<file path="src/rtl/lock_code_fsm.sv">
// lock_code_fsm
//   Combination-lock controller driven by the 1-cycle tick from rate_divider.
//   Collects four hex digits on enter pulses, compares them against the stored
//   code, then either opens for a number of ticks or counts a failure. Enough
//   consecutive failures cause a lockout lasting a number of ticks. Every
//   timeout and duration counts ticks, never raw clocks.
//
//   Optional feature macro: PROGRAMMABLE_CODE_EN
//     When defined, a set_code input is added. Pulsing it while open enters a
//     programming state in which the next four digits replace the code.
//
// Ports
//   CLOCK_50   in   system clock, all logic on posedge
//   reset      in   synchronous active-high reset
//   tick       in   1-cycle time base pulse
//   digit      in   4-bit hex digit, sampled when enter=1
//   enter      in   1-cycle pulse: accept digit
//   clear      in   1-cycle pulse: abort entry / relock
//   set_code   in   (PROGRAMMABLE_CODE_EN only) start code programming in OPEN
//   unlocked   out  high while open (and while programming)
//   lockout    out  high while locked out
//   error      out  1-cycle pulse during the check cycle of a mismatch
//   digit_cnt  out  digits accepted in the current entry (0..4)
//   fail_cnt   out  consecutive mismatches, saturating at MAX_FAILS
module lock_code_fsm #(
  parameter logic [15:0] CODE          = 16'h1234,
  parameter int          TIMEOUT_TICKS = 10,
  parameter int          OPEN_TICKS    = 5,
  parameter int          MAX_FAILS     = 3,
  parameter int          LOCKOUT_TICKS = 20
) (
  input  logic       CLOCK_50,
  input  logic       reset,
  input  logic       tick,
  input  logic [3:0] digit,
  input  logic       enter,
  input  logic       clear,
`ifdef PROGRAMMABLE_CODE_EN
  input  logic       set_code,
`endif
  output logic       unlocked,
  output logic       lockout,
  output logic       error,
  output logic [2:0] digit_cnt,
  output logic [1:0] fail_cnt
);

  // Terminal counts are compared against the pre-increment counter value, so
  // the tick that makes the count reach N is the one that leaves the state.
  localparam logic [7:0] TimeoutLast = 8'(TIMEOUT_TICKS - 1);
  localparam logic [7:0] OpenLast    = 8'(OPEN_TICKS - 1);
  localparam logic [7:0] LockoutLast = 8'(LOCKOUT_TICKS - 1);
  localparam logic [1:0] MaxFails    = 2'(MAX_FAILS);

  typedef enum logic [2:0] {
    ST_IDLE,
    ST_ENTRY,
    ST_CHECK,
    ST_OPEN,
    ST_LOCKOUT
`ifdef PROGRAMMABLE_CODE_EN
    , ST_PROG
`endif
  } state_e;

  state_e      state_q;
  logic [15:0] entry_q;
  logic [7:0]  tickCnt_q;
  logic [2:0]  digitCnt_q;
  logic [1:0]  failCnt_q;
  logic        unlocked_q;
  logic        lockout_q;
  logic        error_q;
  logic [15:0] activeCode;
  logic [15:0] entryShift_d;

`ifdef PROGRAMMABLE_CODE_EN
  logic [15:0] code_q;
  assign activeCode = code_q;
`else
  assign activeCode = CODE;
`endif

  assign entryShift_d = {entry_q[11:0], digit};

  assign unlocked  = unlocked_q;
  assign lockout   = lockout_q;
  assign error     = error_q;
  assign digit_cnt = digitCnt_q;
  assign fail_cnt  = failCnt_q;

  always_ff @(posedge CLOCK_50) begin
    if (reset) begin
      state_q    <= ST_IDLE;
      entry_q    <= 16'h0000;
      tickCnt_q  <= 8'd0;
      digitCnt_q <= 3'd0;
      failCnt_q  <= 2'd0;
      unlocked_q <= 1'b0;
      lockout_q  <= 1'b0;
      error_q    <= 1'b0;
`ifdef PROGRAMMABLE_CODE_EN
      code_q     <= CODE;
`endif
    end else begin
      error_q <= 1'b0;
      case (state_q)
        ST_IDLE: begin
          if (clear) begin
            digitCnt_q <= 3'd0;
            entry_q    <= 16'h0000;
          end else if (enter) begin
            entry_q    <= {12'h000, digit};
            digitCnt_q <= 3'd1;
            tickCnt_q  <= 8'd0;
            state_q    <= ST_ENTRY;
          end
        end

        ST_ENTRY: begin
          if (clear) begin
            digitCnt_q <= 3'd0;
            entry_q    <= 16'h0000;
            tickCnt_q  <= 8'd0;
            state_q    <= ST_IDLE;
          end else if (enter) begin
            entry_q    <= entryShift_d;
            digitCnt_q <= digitCnt_q + 3'd1;
            tickCnt_q  <= 8'd0;
            if (digitCnt_q == 3'd3) begin
              // The error pulse is registered here so it is high during CHECK.
              error_q <= (entryShift_d != activeCode);
              state_q <= ST_CHECK;
            end
          end else if (tick) begin
            if (tickCnt_q == TimeoutLast) begin
              digitCnt_q <= 3'd0;
              entry_q    <= 16'h0000;
              tickCnt_q  <= 8'd0;
              state_q    <= ST_IDLE;
            end else begin
              tickCnt_q <= tickCnt_q + 8'd1;
            end
          end
        end

        ST_CHECK: begin
          digitCnt_q <= 3'd0;
          entry_q    <= 16'h0000;
          tickCnt_q  <= 8'd0;
          if (entry_q == activeCode) begin
            failCnt_q  <= 2'd0;
            unlocked_q <= 1'b1;
            state_q    <= ST_OPEN;
          end else begin
            failCnt_q <= failCnt_q + 2'd1;
            if ((failCnt_q + 2'd1) == MaxFails) begin
              lockout_q <= 1'b1;
              state_q   <= ST_LOCKOUT;
            end else begin
              state_q <= ST_IDLE;
            end
          end
        end

        ST_OPEN: begin
          if (clear) begin
            unlocked_q <= 1'b0;
            tickCnt_q  <= 8'd0;
            state_q    <= ST_IDLE;
`ifdef PROGRAMMABLE_CODE_EN
          end else if (set_code) begin
            tickCnt_q  <= 8'd0;
            digitCnt_q <= 3'd0;
            entry_q    <= 16'h0000;
            state_q    <= ST_PROG;
`endif
          end else if (tick) begin
            if (tickCnt_q == OpenLast) begin
              unlocked_q <= 1'b0;
              tickCnt_q  <= 8'd0;
              state_q    <= ST_IDLE;
            end else begin
              tickCnt_q <= tickCnt_q + 8'd1;
            end
          end
        end

        ST_LOCKOUT: begin
          if (tick) begin
            if (tickCnt_q == LockoutLast) begin
              lockout_q <= 1'b0;
              failCnt_q <= 2'd0;
              tickCnt_q <= 8'd0;
              state_q   <= ST_IDLE;
            end else begin
              tickCnt_q <= tickCnt_q + 8'd1;
            end
          end
        end

`ifdef PROGRAMMABLE_CODE_EN
        // Programming reuses the entry shifter; the code register only
        // changes once all four digits have arrived, so an abort keeps it.
        ST_PROG: begin
          if (clear) begin
            unlocked_q <= 1'b0;
            digitCnt_q <= 3'd0;
            entry_q    <= 16'h0000;
            tickCnt_q  <= 8'd0;
            state_q    <= ST_IDLE;
          end else if (enter) begin
            tickCnt_q <= 8'd0;
            if (digitCnt_q == 3'd3) begin
              code_q     <= entryShift_d;
              unlocked_q <= 1'b0;
              digitCnt_q <= 3'd0;
              entry_q    <= 16'h0000;
              state_q    <= ST_IDLE;
            end else begin
              entry_q    <= entryShift_d;
              digitCnt_q <= digitCnt_q + 3'd1;
            end
          end else if (tick) begin
            if (tickCnt_q == TimeoutLast) begin
              unlocked_q <= 1'b0;
              digitCnt_q <= 3'd0;
              entry_q    <= 16'h0000;
              tickCnt_q  <= 8'd0;
              state_q    <= ST_IDLE;
            end else begin
              tickCnt_q <= tickCnt_q + 8'd1;
            end
          end
        end
`endif

        default: begin
          state_q <= ST_IDLE;
        end
      endcase
    end
  end

endmodule

</file>
<file path="config.mk">
export PLATFORM = ihp-sg13g2
export DESIGN_NAME = lock_code_fsm
export DESIGN_NICKNAME = d
export VERILOG_FILES = /design/src/rtl/lock_code_fsm.sv
export SDC_FILE = /design/constraint.sdc
export NUM_CORES = 1
export LEC_CHECK = 0
export BUFFER_PORTS_ARGS = -buffer_cell sg13g2_buf_4
export CAP_MARGIN = 20
export CORE_MARGIN = 20
export CORE_UTILIZATION = 45
export DETAILED_ROUTE_END_ITERATION = 16
export HOLD_SLACK_MARGIN = 0.05
export PLACE_DENSITY = 0.65
export SYNTH_ARGS = -nofsm -noshare
export SYNTH_HDL_FRONTEND = slang
export SYNTH_SLANG_ARGS = --single-unit
export TNS_END_PERCENT = 100
</file>
<file path="constraint.sdc">
create_clock -name CLOCK_50 -period 1.4 [get_ports CLOCK_50]
set_input_delay 0.28 -clock CLOCK_50 [delete_from_list [all_inputs] [get_ports CLOCK_50]]
set_output_delay 0.28 -clock CLOCK_50 [all_outputs]
set_load 0.05 [all_outputs]
</file>
==> results.md, run 1 <==
- The run finished with clean final reports.
- The total of buffers placed on input and output ports is 16.
- The max capacitance violation total is 0.
- The switching fraction of total power is 0.192.
- Setup repair after global routing left no endpoint under its margin.
- Setup violations remaining at the end of the flow were counted as 0.
- The area of the die is 0.0172 mm².
- In this run the tightest slew margin relative to its limit is 0.884.
- In this run the register-to-register setup slack is roughly 0.096 ns.
- The part of the power in registers is 0.656.
- For this run, the total global-route usage over all layers was measured as 0.0559.
- Dividing the detail-routed via count by the number of cells gives approximately 5.8.
- The maximum fanout count along the critical path is 5.
- The share of synthesized area in the top cell type comes to 0.460.
- The cell that appears most often on the critical path is nand2_1.
- The total of warnings raised by yosys is 1.
- The share of the Yosys chip area taken by registers is 0.460.
- The netlist area before placement is about 0.0037 mm².
- Of all cell types, the one taking the most synthesized area is dfrbpq_1.
- For this run, design rule violations remaining after detail routing come to 0.
- The growth of design area from synthesis to finish is 17.3%.
- In this run the critical register-to-register path is captured at state_q[0]$_SDFFE_PP0P_.
- The post-synthesis area per instance is around 16 µm².
- The initial utilization of the core area, before any placement, comes to 0.473.
- The total power density per cell area is 490 mW/mm².
- The largest individual stage delay along the critical path comes from the cell nor4_1.
- The floorplan step set the die width to 131 µm.
- For this run the aggregate overflow at the end of global routing stands at 0.
- Of the available clock period, the critical path in the final layout requires 0.931.
- The violation count after the first detailed-route iteration is 88.
- The final-stage net count is ~320.
- Of the cells placed in the final design, the portion with a size suffix greater than 1 is 0.131.
- The HPWL after detailed placement is between 5000 and 6000 µm.
- The number of I/O pins is 17.
- Row generation in the floorplan step produced 23 rows.
- Yosys attributes the largest share of cell area to dfrbpq_1 (46%), a21oi_1 (6.1%), nor2_1 (5.3%).
- The die outline height is around 130 µm.
- The leading register cell type out of synthesis is dfrbpq_1.
- The number of slew-limit violations in the final report is 0.
- The initial antenna violation count is 0.
- The startpoint identified for the worst hold timing path is reset.
- TritonCTS built the clock tree.
- Measured on the finished design, the core utilization comes to 0.555.
- The number of nets with antenna violations after detailed routing is 0.
- At the pin with the least slew margin, the transition time is 0.291 ns.
- The area occupied by registers is 0.00171 mm².
- The first TritonRoute pass finished after 4 iterations.
- The sink of the worst hold path is entry_q[6]$_SDFFE_PP0P_.
- Traced cell by cell, the critical path runs through nor4_1, nand4_1, or2_1, nand2_1, nand2_1, mux2_1.
- The critical path is of the register to register type.
- The net switching power figure is 0.412 mW.
- Clock tree synthesis inserted a total of 9 buffers.
- The combinational group share of total power is 0.114.
- The kind of launch point of the worst setup path is a register.
- IR analysis of the VDD net gives a maximum drop of 4120 µV.
- The pin count of the biggest net entering global routing is 9.
- Routability-driven placement finished with a final weighted congestion of 0.465.
- The CTS root buffer is buf_4.
- The H-tree generated during clock tree synthesis spans 3 levels.
- Across the placement rows, the number of tap cells is 0.
- The shortest period the worst path allows is 1.30 ns.
- The first global-routing pass estimated 10900 µm of wire.
- The multi-input combinational cells in the finished layout cover a total of approximately 0.0017 mm².
- Of the total power, the clock network draws 0.230.
- The core region is just under 0.008 mm².
- The routed wire length is 6550 µm.
- The number of max-fanout violations in the final report is 0.
- After detailed routing, the average wire length per cell comes to between 20 and 25 µm.
- The final worst clock skew is 0.00668 ns.
- The critical path's largest stage delay is about 0.25 ns.
- The internal power summed over all cells is 1.73 mW.
- The number of cells traversed by the worst hold path is 2.
- STA puts the critical path data required time at 1.50 ns.
- CTS saw 35 sinks.
- Gates resized during post-CTS repair numbered 0.
- The cell count after synthesis came out at around 230.
- The maximum operating frequency is 767 MHz.
- The clock passes through at most 2 buffers.
- After clock tree synthesis, the clock-pin slew on the worst setup and hold paths is 0.04 ns.
- The post-route total power is 2.14 mW.
- The worst setup path is captured at a register.
- In this run, synthesis produced a sequential element count of 35.
- STA puts the critical path data arrival time at between 1 and 1.5 ns.
- The repair_antennas step left the layout with diodes totalling 0.
- In this run, distinct cell masters in the synthesized netlist total 34.
- The origin of the critical flop-to-flop path is tickCnt_q[3]$_SDFFE_PP0P_.
- The worst min-delay path category is primary input to register.
- The number of global-route vias before repair was around 1.9k.
- The post-route setup TNS is 0 ns.
- The worst register-to-register path has a depth of 6.
- Fill cells in the final layout number 476.
- For the worst-skew pair, the clock arrives at the later sink with an insertion delay of 0.22 ns.
- The number of endpoints with negative hold slack in the final report is 0.
- In this run the static leakage power is 232 nW.
- The count of vias placed by the detailed router is 1823.
cell families (layout without fill, tap and decap cells):
kind of cell	count (synthesis)	in the layout	share of synthesized area
buf+inv	23	68	0.0725
flops	35	35	0.460
other cells	1	35	0.00195
compound gates	57	57	0.153
xor+xnor	2	2	0.00778
mux	1	1	0.00486
simple gates	115	115	0.300
per-stage QoR:
stage	area, µm²	setup slack, ns	instances	hold slack [ns]
floorplan	3980	0.222	268	0.281
global placement	4210	0.0505	298	0.299
detailed placement	4210	0.0516	298	0.302
CTS	4370	0.0752	312	0.194
global route	4370	0.00364	313	0.193
finish	4370	0.0959	313	0.203
critical path: cells and delay by family (launching register included):
| kind | cells | cell delay (ns) |
|---|---|---|
| mux | 1 | 0.14 |
| simple gates | 5 | 0.81 |
| flops | 1 | 0.23 |
placed cells by master, fill, tap and decap left out:
master	synthesis	routed
inv_1	12	17
a21o_1	1	1
a21oi_1	25	25
nor3_2	2	2
nor2_2	2	2
nand2b_2	1	1
tiehi	1	35
a22oi_1	13	13
mux2_1	1	1
nor2b_1	8	8
buf_2	0	1
o21ai_1	13	13
or4_1	1	1
or3_2	1	1
a221oi_1	5	5
buf_1	3	22
buf_4	3	28
dfrbpq_1	35	35
and2_2	1	1
nand3_1	7	7
and2_1	4	4
xnor2_1	2	2
nand3b_1	5	5
nand2b_1	6	6
nor4_2	5	5
nor4_1	5	5
nand4_1	6	6
or2_1	5	5
and4_1	1	1
nor3_1	6	6
nor2_1	27	27
nand2_1	18	18
or3_1	4	4
routing by layer:
metal | GRT usage | routed length [µm]
Metal2 | 0.148 | 3650
Metal3 | 0.0841 | 2780
Metal4 | 0 | 115
Metal5 | 0 | 0
worst max path at each step:
stage	start	to	slack [ns]	cells after the start
global placement	clear	tickCnt_q[5]$_SDFFE_PP0P_	0.05	8
CTS	tickCnt_q[3]$_SDFFE_PP0P_	state_q[0]$_SDFFE_PP0P_	0.08	6
floorplan	tickCnt_q[0]$_SDFFE_PP0P_	entry_q[5]$_SDFFE_PP0P_	0.22	8
finish	tickCnt_q[3]$_SDFFE_PP0P_	state_q[0]$_SDFFE_PP0P_	0.1	6
global route	tickCnt_q[0]$_SDFFE_PP0P_	entry_q[2]$_SDFFE_PP0P_	0.004	6
detailed placement	clear	tickCnt_q[5]$_SDFFE_PP0P_	0.05	8
registers in the layout (all words and copies together) (netlist names):
signal and count:
state_q 3, fail_cnt 2, unlocked 1, lockout 1
tickCnt_q 8, error 1, entry_q 16, digit_cnt 3
power groups by stage:
stage	Combinational (mW)	Clock (mW)	Sequential (mW)
global route	0.270	0.553	1.41
global placement	0.241	0	1.42
detailed placement	0.242	0	1.42
finish	0.244	0.493	1.40
CTS	0.242	0.510	1.40
floorplan	0.200	0	1.42
synthesized netlist by cell type, drive strengths merged, types with 6 or more instances:
master,instances
a21oi,25
a22oi,13
buf,11
dfrbpq,35
inv,12
nand2,18
nand2b,7
nand3,7
nand4,6
nor2,29
nor2b,8
nor3,8
nor4,10
o21ai,13
repair_timing:
action                     CTS  global route
hold buffers                 0             0
setup endpoints to repair    0             1
setup buffers                0             1
cell type report:
cell class	count	share of cell area
Timing Repair Buffer	42	0.102
Clock inverter	5	0.00622
Inverter	12	0.0149
Clock buffer	9	0.0299
Sequential cell	35	0.392
Multi-Input combinational cell	175	0.397
Tie cell	35	0.0581
Power figures use the tool's default switching activity.
==> run 2, diff against run 1 <==
--- a/config.mk
+++ b/config.mk
@@ -7,6 +7,7 @@
 export LEC_CHECK = 0
 export BUFFER_PORTS_ARGS = -buffer_cell sg13g2_buf_4
 export CAP_MARGIN = 20
+export CORE_ASPECT_RATIO = 0.5
 export CORE_MARGIN = 20
 export CORE_UTILIZATION = 45
 export DETAILED_ROUTE_END_ITERATION = 16
==> run 2 against run 1 <==
  * Worst hold slack better by 0.0050 ns
  * Final cell count is 0.32% lower
  * Maximum frequency up 1.2%
  * Via count grew 1.6%
  * Utilization is 0.93 points higher
  * Largest power group unchanged
==> results.md, run 2 (synthesis results as in run 1) <==
- The count of vias placed by the detailed router is 1853.
- The layout has 440 filler cells.
- The normalized max-slew margin is 0.902.
- The number of endpoints with negative hold slack in the final report is 0.
- The number of nets with antenna violations after detailed routing is 0.
- The final worst clock skew is 0.00751 ns.
- The total of buffers placed on input and output ports is 16.
- STA classifies the critical path startpoint as a register.
- The tightest min-delay check is of the primary input to register type.
- Setup repair after global routing could not meet its margin everywhere.
- The HPWL after detailed placement is 4870 µm.
- The starting density of the core is 0.481.
- The number of buffers created by CTS is 9.
- At the later pin of the worst-skew pair, clock insertion delay measures 0.22 ns.
- The die boundary width is 169 µm.
- In this run the worst path has a maximum fanout of 8.
- The DRC violation count after routing is 0.
- The final-stage net count is 318.
- Traced cell by cell, the critical path runs through nor2b_1, nand4_1, and2_2, or3_1, buf_2, a22oi_1, nor2_1.
- In the final layout, the share of cells above drive strength 1 is 0.141.
- The number of global-route vias before repair was between 1.5k and 2k.
- Among all stages on the critical path, the largest delay is contributed by dfrbpq_1.
- The worst slack at placement is -0.000882 ns.
- The number of I/O pins is 17.
- The flip-flop count of the largest register after layout is 16.
- The die covers 0.0176 mm².
- Using the TritonRoute via totals, the vias-per-cell ratio works out to 5.94.
- Setup violations remaining at the end of the flow were counted as 0.
- The leakage power is 227 nW.
- In this run the power density over the cells is 488 mW/mm².
- For this design, the CTS-stage hold fixing added 0 buffers.
- The worst setup path is of the register to register kind.
- The detailed-routing iteration count for the pre-antenna-repair pass is 4.
- The clock network power share is 0.230.
- The max capacitance violation total is 0.
- The floorplan has 16 rows.
- For the finished layout, the period the worst path requires is 1.29 ns.
- The net switching power figure is 0.409 mW.
- At the end of routability-driven placement, the weighted congestion stood at 0.489.
- For the worst setup path, the data arrival time is around 1.4 ns.
- The final global-route overflow total is 0.
- The H-tree depth is 3.
- In the layout the commonest cells are dfrbpq_1 (35), tiehi (35), nor2_1 (27), buf_4 (25), a21oi_1 (24).
- For this run, the total global-route usage over all layers was measured as 0.0537.
- The element type at the critical path end is a register.
- The area inside the core boundary is about 0.0078 mm².
- The routed wire length is 6430 µm.
- The sequential cells in the finished layout cover a total of between 0.0015 and 0.002 mm².
- Setup slack on the worst reg-to-reg path comes out at 0.11 ns.
- The initial antenna violation count was 0.
- The least setup slack across all paths after layout is 0.111 ns.
- From synthesis to final layout, the design area changed by 17.2%.
- The tree is rooted in a buf_4.
- The number of slew-limit violations in the final report is 0.
- The number of max-fanout violations in the final report is 0.
- The first routing iteration left 91 violations.
- For the worst setup path, the data required time is roughly 1.5 ns.
- Of the total power, combinational logic draws 0.113.
- The antenna diode instance count is 0.
- The actual transition at the worst max-transition pin is around 0.25 ns.
- Entering global routing, the biggest net connects 9 pins.
- The post-route total power is 2.13 mW.
- The share of total power dissipated in sequential elements is 0.657.
- The number of tap cells inserted is 0.
- The total number of clock tree sinks is 35.
- In the final layout, the multi-input gates occupy 0.00176 mm².
- The switching fraction of total power is 0.191.
- TritonCTS built the clock tree.
- The share of the clock period used by the worst path is 0.921.
- After clock tree synthesis, the clock-pin slew on the worst setup and hold paths is 0.04 ns.
- The critical path's largest stage delay is 0.22 ns.
- The internal power summed over all cells is between 1.5 and 2 mW.
- The wire length of the first global-routing pass is ~11000 µm.
- The flow ran to the end, and the final reports show no timing, DRC or antenna violations.
- The die outline height is about 100 µm.
- The maximum clock insertion buffer count is 2.
- Timing would allow up to just under 800 MHz.
- Summed over all failing endpoints, the final setup total negative slack is 0 ns.
- More flip-flops sit in one register than any other, and that register is entry_q.
- The worst supply voltage drop on vdd is around 4100 µV.
- After detailed routing, the average wire length per cell comes to 20.6 µm.
- The largest registers in the layout are entry_q: 16 flops, tickCnt_q: 8 flops.
==> run 2: cell types whose count changed in the layout (fill, tap and decap cells not counted), sizes merged <==
cell  before  now
buf       51   50
==> run 2: power groups by stage <==
stage | logic (mW) | registers [mW] | clock network [mW]
2_1_floorplan | 0.200 | 1.42 | 0
5_1_grt | 0.267 | 1.40 | 0.560
3_3_place_gp | 0.230 | 1.42 | 0
4_1_cts | 0.234 | 1.40 | 0.515
3_5_place_dp | 0.234 | 1.42 | 0
6_report | 0.240 | 1.40 | 0.491
==> run 2: stage by stage <==
step	std cells	hold WS [ns]	util	cell area [µm²]
after floorplan	268	0.281	-	3980
after global placement	295	0.298	0.538	4170
after detailed placement	295	0.299	0.538	4170
after CTS	309	0.202	0.558	4330
after global routing	312	0.203	0.564	4370
final	312	0.208	0.564	4370
==> run 2: repair_timing <==
item,CTS,global route
endpoints found under the setup margin,0,15
hold endpoints to repair,0,0
setup buffers,0,3
resized for setup,0,5
==> run 2: layout make-up <==
class | instances | share of cell area
clock buffers | 9 | 0.0299
clock inverters | 5 | 0.00623
inverters | 12 | 0.0149
multi-input cells | 175 | 0.402
flip-flops and latches | 35 | 0.392
tie cells | 35 | 0.0581
repair buffers | 41 | 0.0963
==> run 2: critical path: cells and delay by family (launching register included) <==
| kind | cells | cell delay (ns) |
|---|---|---|
| and+or+nand+nor | 5 | 0.71 |
| buffers and inverters | 1 | 0.14 |
| DFF | 1 | 0.22 |
| AOI/OAI and AO/OA | 1 | 0.10 |
==> run 2: worst paths after layout <==
kind                                   from                       end  depth (start not counted)
hold / removal                        reset  entry_q[14]$_SDFFE_PP0P_                          2
setup reg to reg  tickCnt_q[0]$_SDFFE_PP0P_   entry_q[4]$_SDFFE_PP0P_                          7
hold reg to reg     entry_q[1]$_SDFFE_PP0P_   entry_q[1]$_SDFFE_PP0P_                          2
setup / recovery  tickCnt_q[0]$_SDFFE_PP0P_   entry_q[4]$_SDFFE_PP0P_                          7
==> run 2: metal layers <==
metal,GRT usage,routed length [µm]
Metal4,0,108
Metal3,0.0859,2910
Metal2,0.135,3410
Metal5,0,0
==> run 3, diff against run 2 <==
--- a/config.mk
+++ b/config.mk
@@ -10,6 +10,7 @@
 export CORE_ASPECT_RATIO = 0.5
 export CORE_MARGIN = 20
 export CORE_UTILIZATION = 45
+export CTS_BUF_LIST = sg13g2_buf_8
 export DETAILED_ROUTE_END_ITERATION = 16
 export HOLD_SLACK_MARGIN = 0.05
 export PLACE_DENSITY = 0.65
==> run 3 against run 2 <==
  * Wire length is 2.2% higher
  * Non-clock buffer count stayed put
  * Worst hold slack better by 0.055 ns
  * Critical path depth stayed put
  * Setup slack better by 0.0026 ns
  * Highest routed layer unchanged
  * First-iteration DRC count is 41% higher
  * Sequential share of layout area is 0.69 points lower
  * Largest cell class unchanged
  * Clock skew is 0.0043 ns lower
  * Critical path type unchanged
==> results.md, run 3 (synthesis results as in run 1) <==
- The die outline height is 104 µm.
- The flow inserted 0 tap cells.
- The clock slew seen by the registers of the worst setup and hold paths is 0.03 ns.
- The aggregate global-route resource usage is 0.0552.
- In the final layout, the share of cells above drive strength 1 is 0.138.
- The share of the clock period used by the worst path is 0.919.
- At the worst endpoint, the required time is ~1.5 ns.
- The post-route total power is 2.42 mW.
- The path class of the tightest hold or removal check is primary input to register.
- The largest registers in the layout are entry_q: 16 flops, tickCnt_q: 8 flops.
- The top cell types in the final layout, fill and taps aside, are dfrbpq_1 (35), tiehi (35), nor2_1 (27), a21oi_1 (24), buf_1 (21).
- The total number of clock tree sinks is 35.
- The die boundary width is 169 µm.
- The actual transition at the worst max-transition pin is 0.236 ns.
- Summed over all failing endpoints, the final setup total negative slack is 0 ns.
- Setup violations remaining at the end of the flow were counted as 0.
- The global routing stage identified its most utilized layer as Metal2.
- The run finished with clean final reports.
- The maximum operating frequency is 777 MHz.
- The CTS root buffer is buf_8.
- The number of nets with antenna violations after detailed routing is 0.
- The max capacitance violation total is 0.
- The starting density of the core is 0.481.
- On the final layout, the worst clock skew is between 0.003 and 0.004 ns.
- The maximum clock insertion buffer count is 2.
- The number of slew-limit violations in the final report came to 0.
- Summed over all layers, the global routing overflow is 0.
- The final-stage net count is 318.
- Of all nets on the critical path, the largest fanout is 7.
- The area after detailed placement is 0.00417 mm².
- TritonCTS built the clock tree.
- The HPWL after detailed placement is 4870 µm.
- The number of vias per cell is between 5 and 6.
- In the global route stage, Metal3 resource usage came out at 0.0853.
- The number of buffers created by CTS is 9.
- The least setup slack across all paths after layout is 0.114 ns.
- The growth of design area from synthesis to finish is 19.3%.
- After floorplanning, the core was divided into 16 placement rows.
- Entering global routing, the biggest net connects 9 pins.
- The worst supply voltage drop on vdd is 12700 µV.
- STA classifies the critical path endpoint as a register.
- The shortest period the worst path allows is approximately 1.3 ns.
- The utilization after layout is 0.574.
- Data arrives at the worst endpoint at 1.34 ns.
- For this block, the initial DRC count from the detailed router was 128.
- Headroom to the max-slew limit came out at 0.906.
- The number of max-fanout violations in the final report was 0.
- The register with the most flip-flops is entry_q.
- The layout has 437 filler cells.
- For this block, the via count after detailed routing is about 1.9k.
- At the placement stage, the worst setup path has a slack of -0.000882 ns.
- The first detailed-routing pass ran for 4 iterations.
- The die covers 0.0176 mm².
- The antenna diode instance count is 0.
- Counting instances, the worst hold path has a depth of 2.
- Setup repair after global routing left no endpoint under its margin.
- The final instance area is 0.00445 mm².
- The H-tree was split into 3 levels.
- The number of I/O pins is 17.
- After detailed routing, the average wire length per cell comes to 21.1 µm.
- For this run, global-route usage on Metal2 was measured as 0.143.
- Measured in cells, the most critical reg-to-reg path has a length of 7.
- The area inside the core boundary is 0.00775 mm².
- The number of endpoints with negative hold slack in the final report is 0.
- The Metal4 routing resource usage after global routing is 0.
- After detailed routing, the number of remaining DRC violations is 0.
- The number of global-route vias before repair is between 1.5k and 2k.
- After detailed routing, the total wire length is approximately 6600 µm.
- The clock latency on the worst-skew pair is 0.17 ns.
- Dividing total power by cell area gives a power density of 544 mW/mm².
- The critical path is of the register to register type.
- The initial antenna violation count came to 0.
- The leakage power is 225 nW.
- The kind of launch point of the worst setup path is a register.
- The congestion estimate from routability-driven global placement came to 0.489.
- Port buffering added 16 buffers.
- The flip-flop count of the largest register after layout is 16.
- The wire length of the first global-routing pass is 11200 µm.
run 3: cell types whose count changed in the layout (fill, tap and decap cells not counted):
cell,change
buf_4,-9
buf_8,+9
nor2b_1,+1
nor2b_2,-1
run 3: repair_timing:
action | in CTS | in global routing
setup buffers | 0 | 3
setup endpoints to repair | 0 | 15
endpoints found under the hold margin | 0 | 0
hold buffers | 0 | 0
gates resized for setup | 0 | 4
run 3: final cells by class:
cell class                      count  area, µm²  area share
Clock inverter                      5       27.2     0.00612
Tie cell                           35        254      0.0571
Multi-Input combinational cell    175       1750       0.394
Timing Repair Buffer               41        421      0.0946
Clock buffer                        9        212      0.0477
Sequential cell                    35       1710       0.385
Inverter                           12       65.3      0.0147
run 3: routing by layer:
layer	vias to the layer above	share of wire	wire length, µm
Metal4	0	0.028	181
Metal2	849	0.53	3460
Metal1	977	-	-
Metal3	41	0.45	2920
Metal5	-	0	0
run 3: worst paths after layout:
check / startpoint / endpoint / slack, ns
setup / recovery: tickCnt_q[0]$_SDFFE_PP0P_ / entry_q[8]$_SDFFE_PP0P_ / 0.11
hold / removal: reset / digit_cnt[1]$_SDFFE_PP0P_ / 0.26
setup reg to reg: tickCnt_q[0]$_SDFFE_PP0P_ / entry_q[8]$_SDFFE_PP0P_ / 0.11
hold reg to reg: entry_q[1]$_SDFFE_PP0P_ / entry_q[1]$_SDFFE_PP0P_ / 0.30
run 3: critical path, stage by stage (launching register included):
cell	delay, ns
dfrbpq_1	0.21
nor2b_1	0.14
nand4_1	0.16
and2_2	0.15
or3_1	0.21
buf_2	0.14
a22oi_1	0.11
nor2_1	0.05
run 3: power breakdown:
part | internal, mW | switching (mW)
clock | 0.482 | 0.291
sequential | 1.39 | 0.0204
combinational | 0.0950 | 0.144
run 3: per-stage QoR:
step	hold WS (ns)	cells
floorplan	0.281	268
global placement	0.298	295
detailed placement	0.299	295
CTS	0.258	309
global route	0.268	312
finish	0.264	312
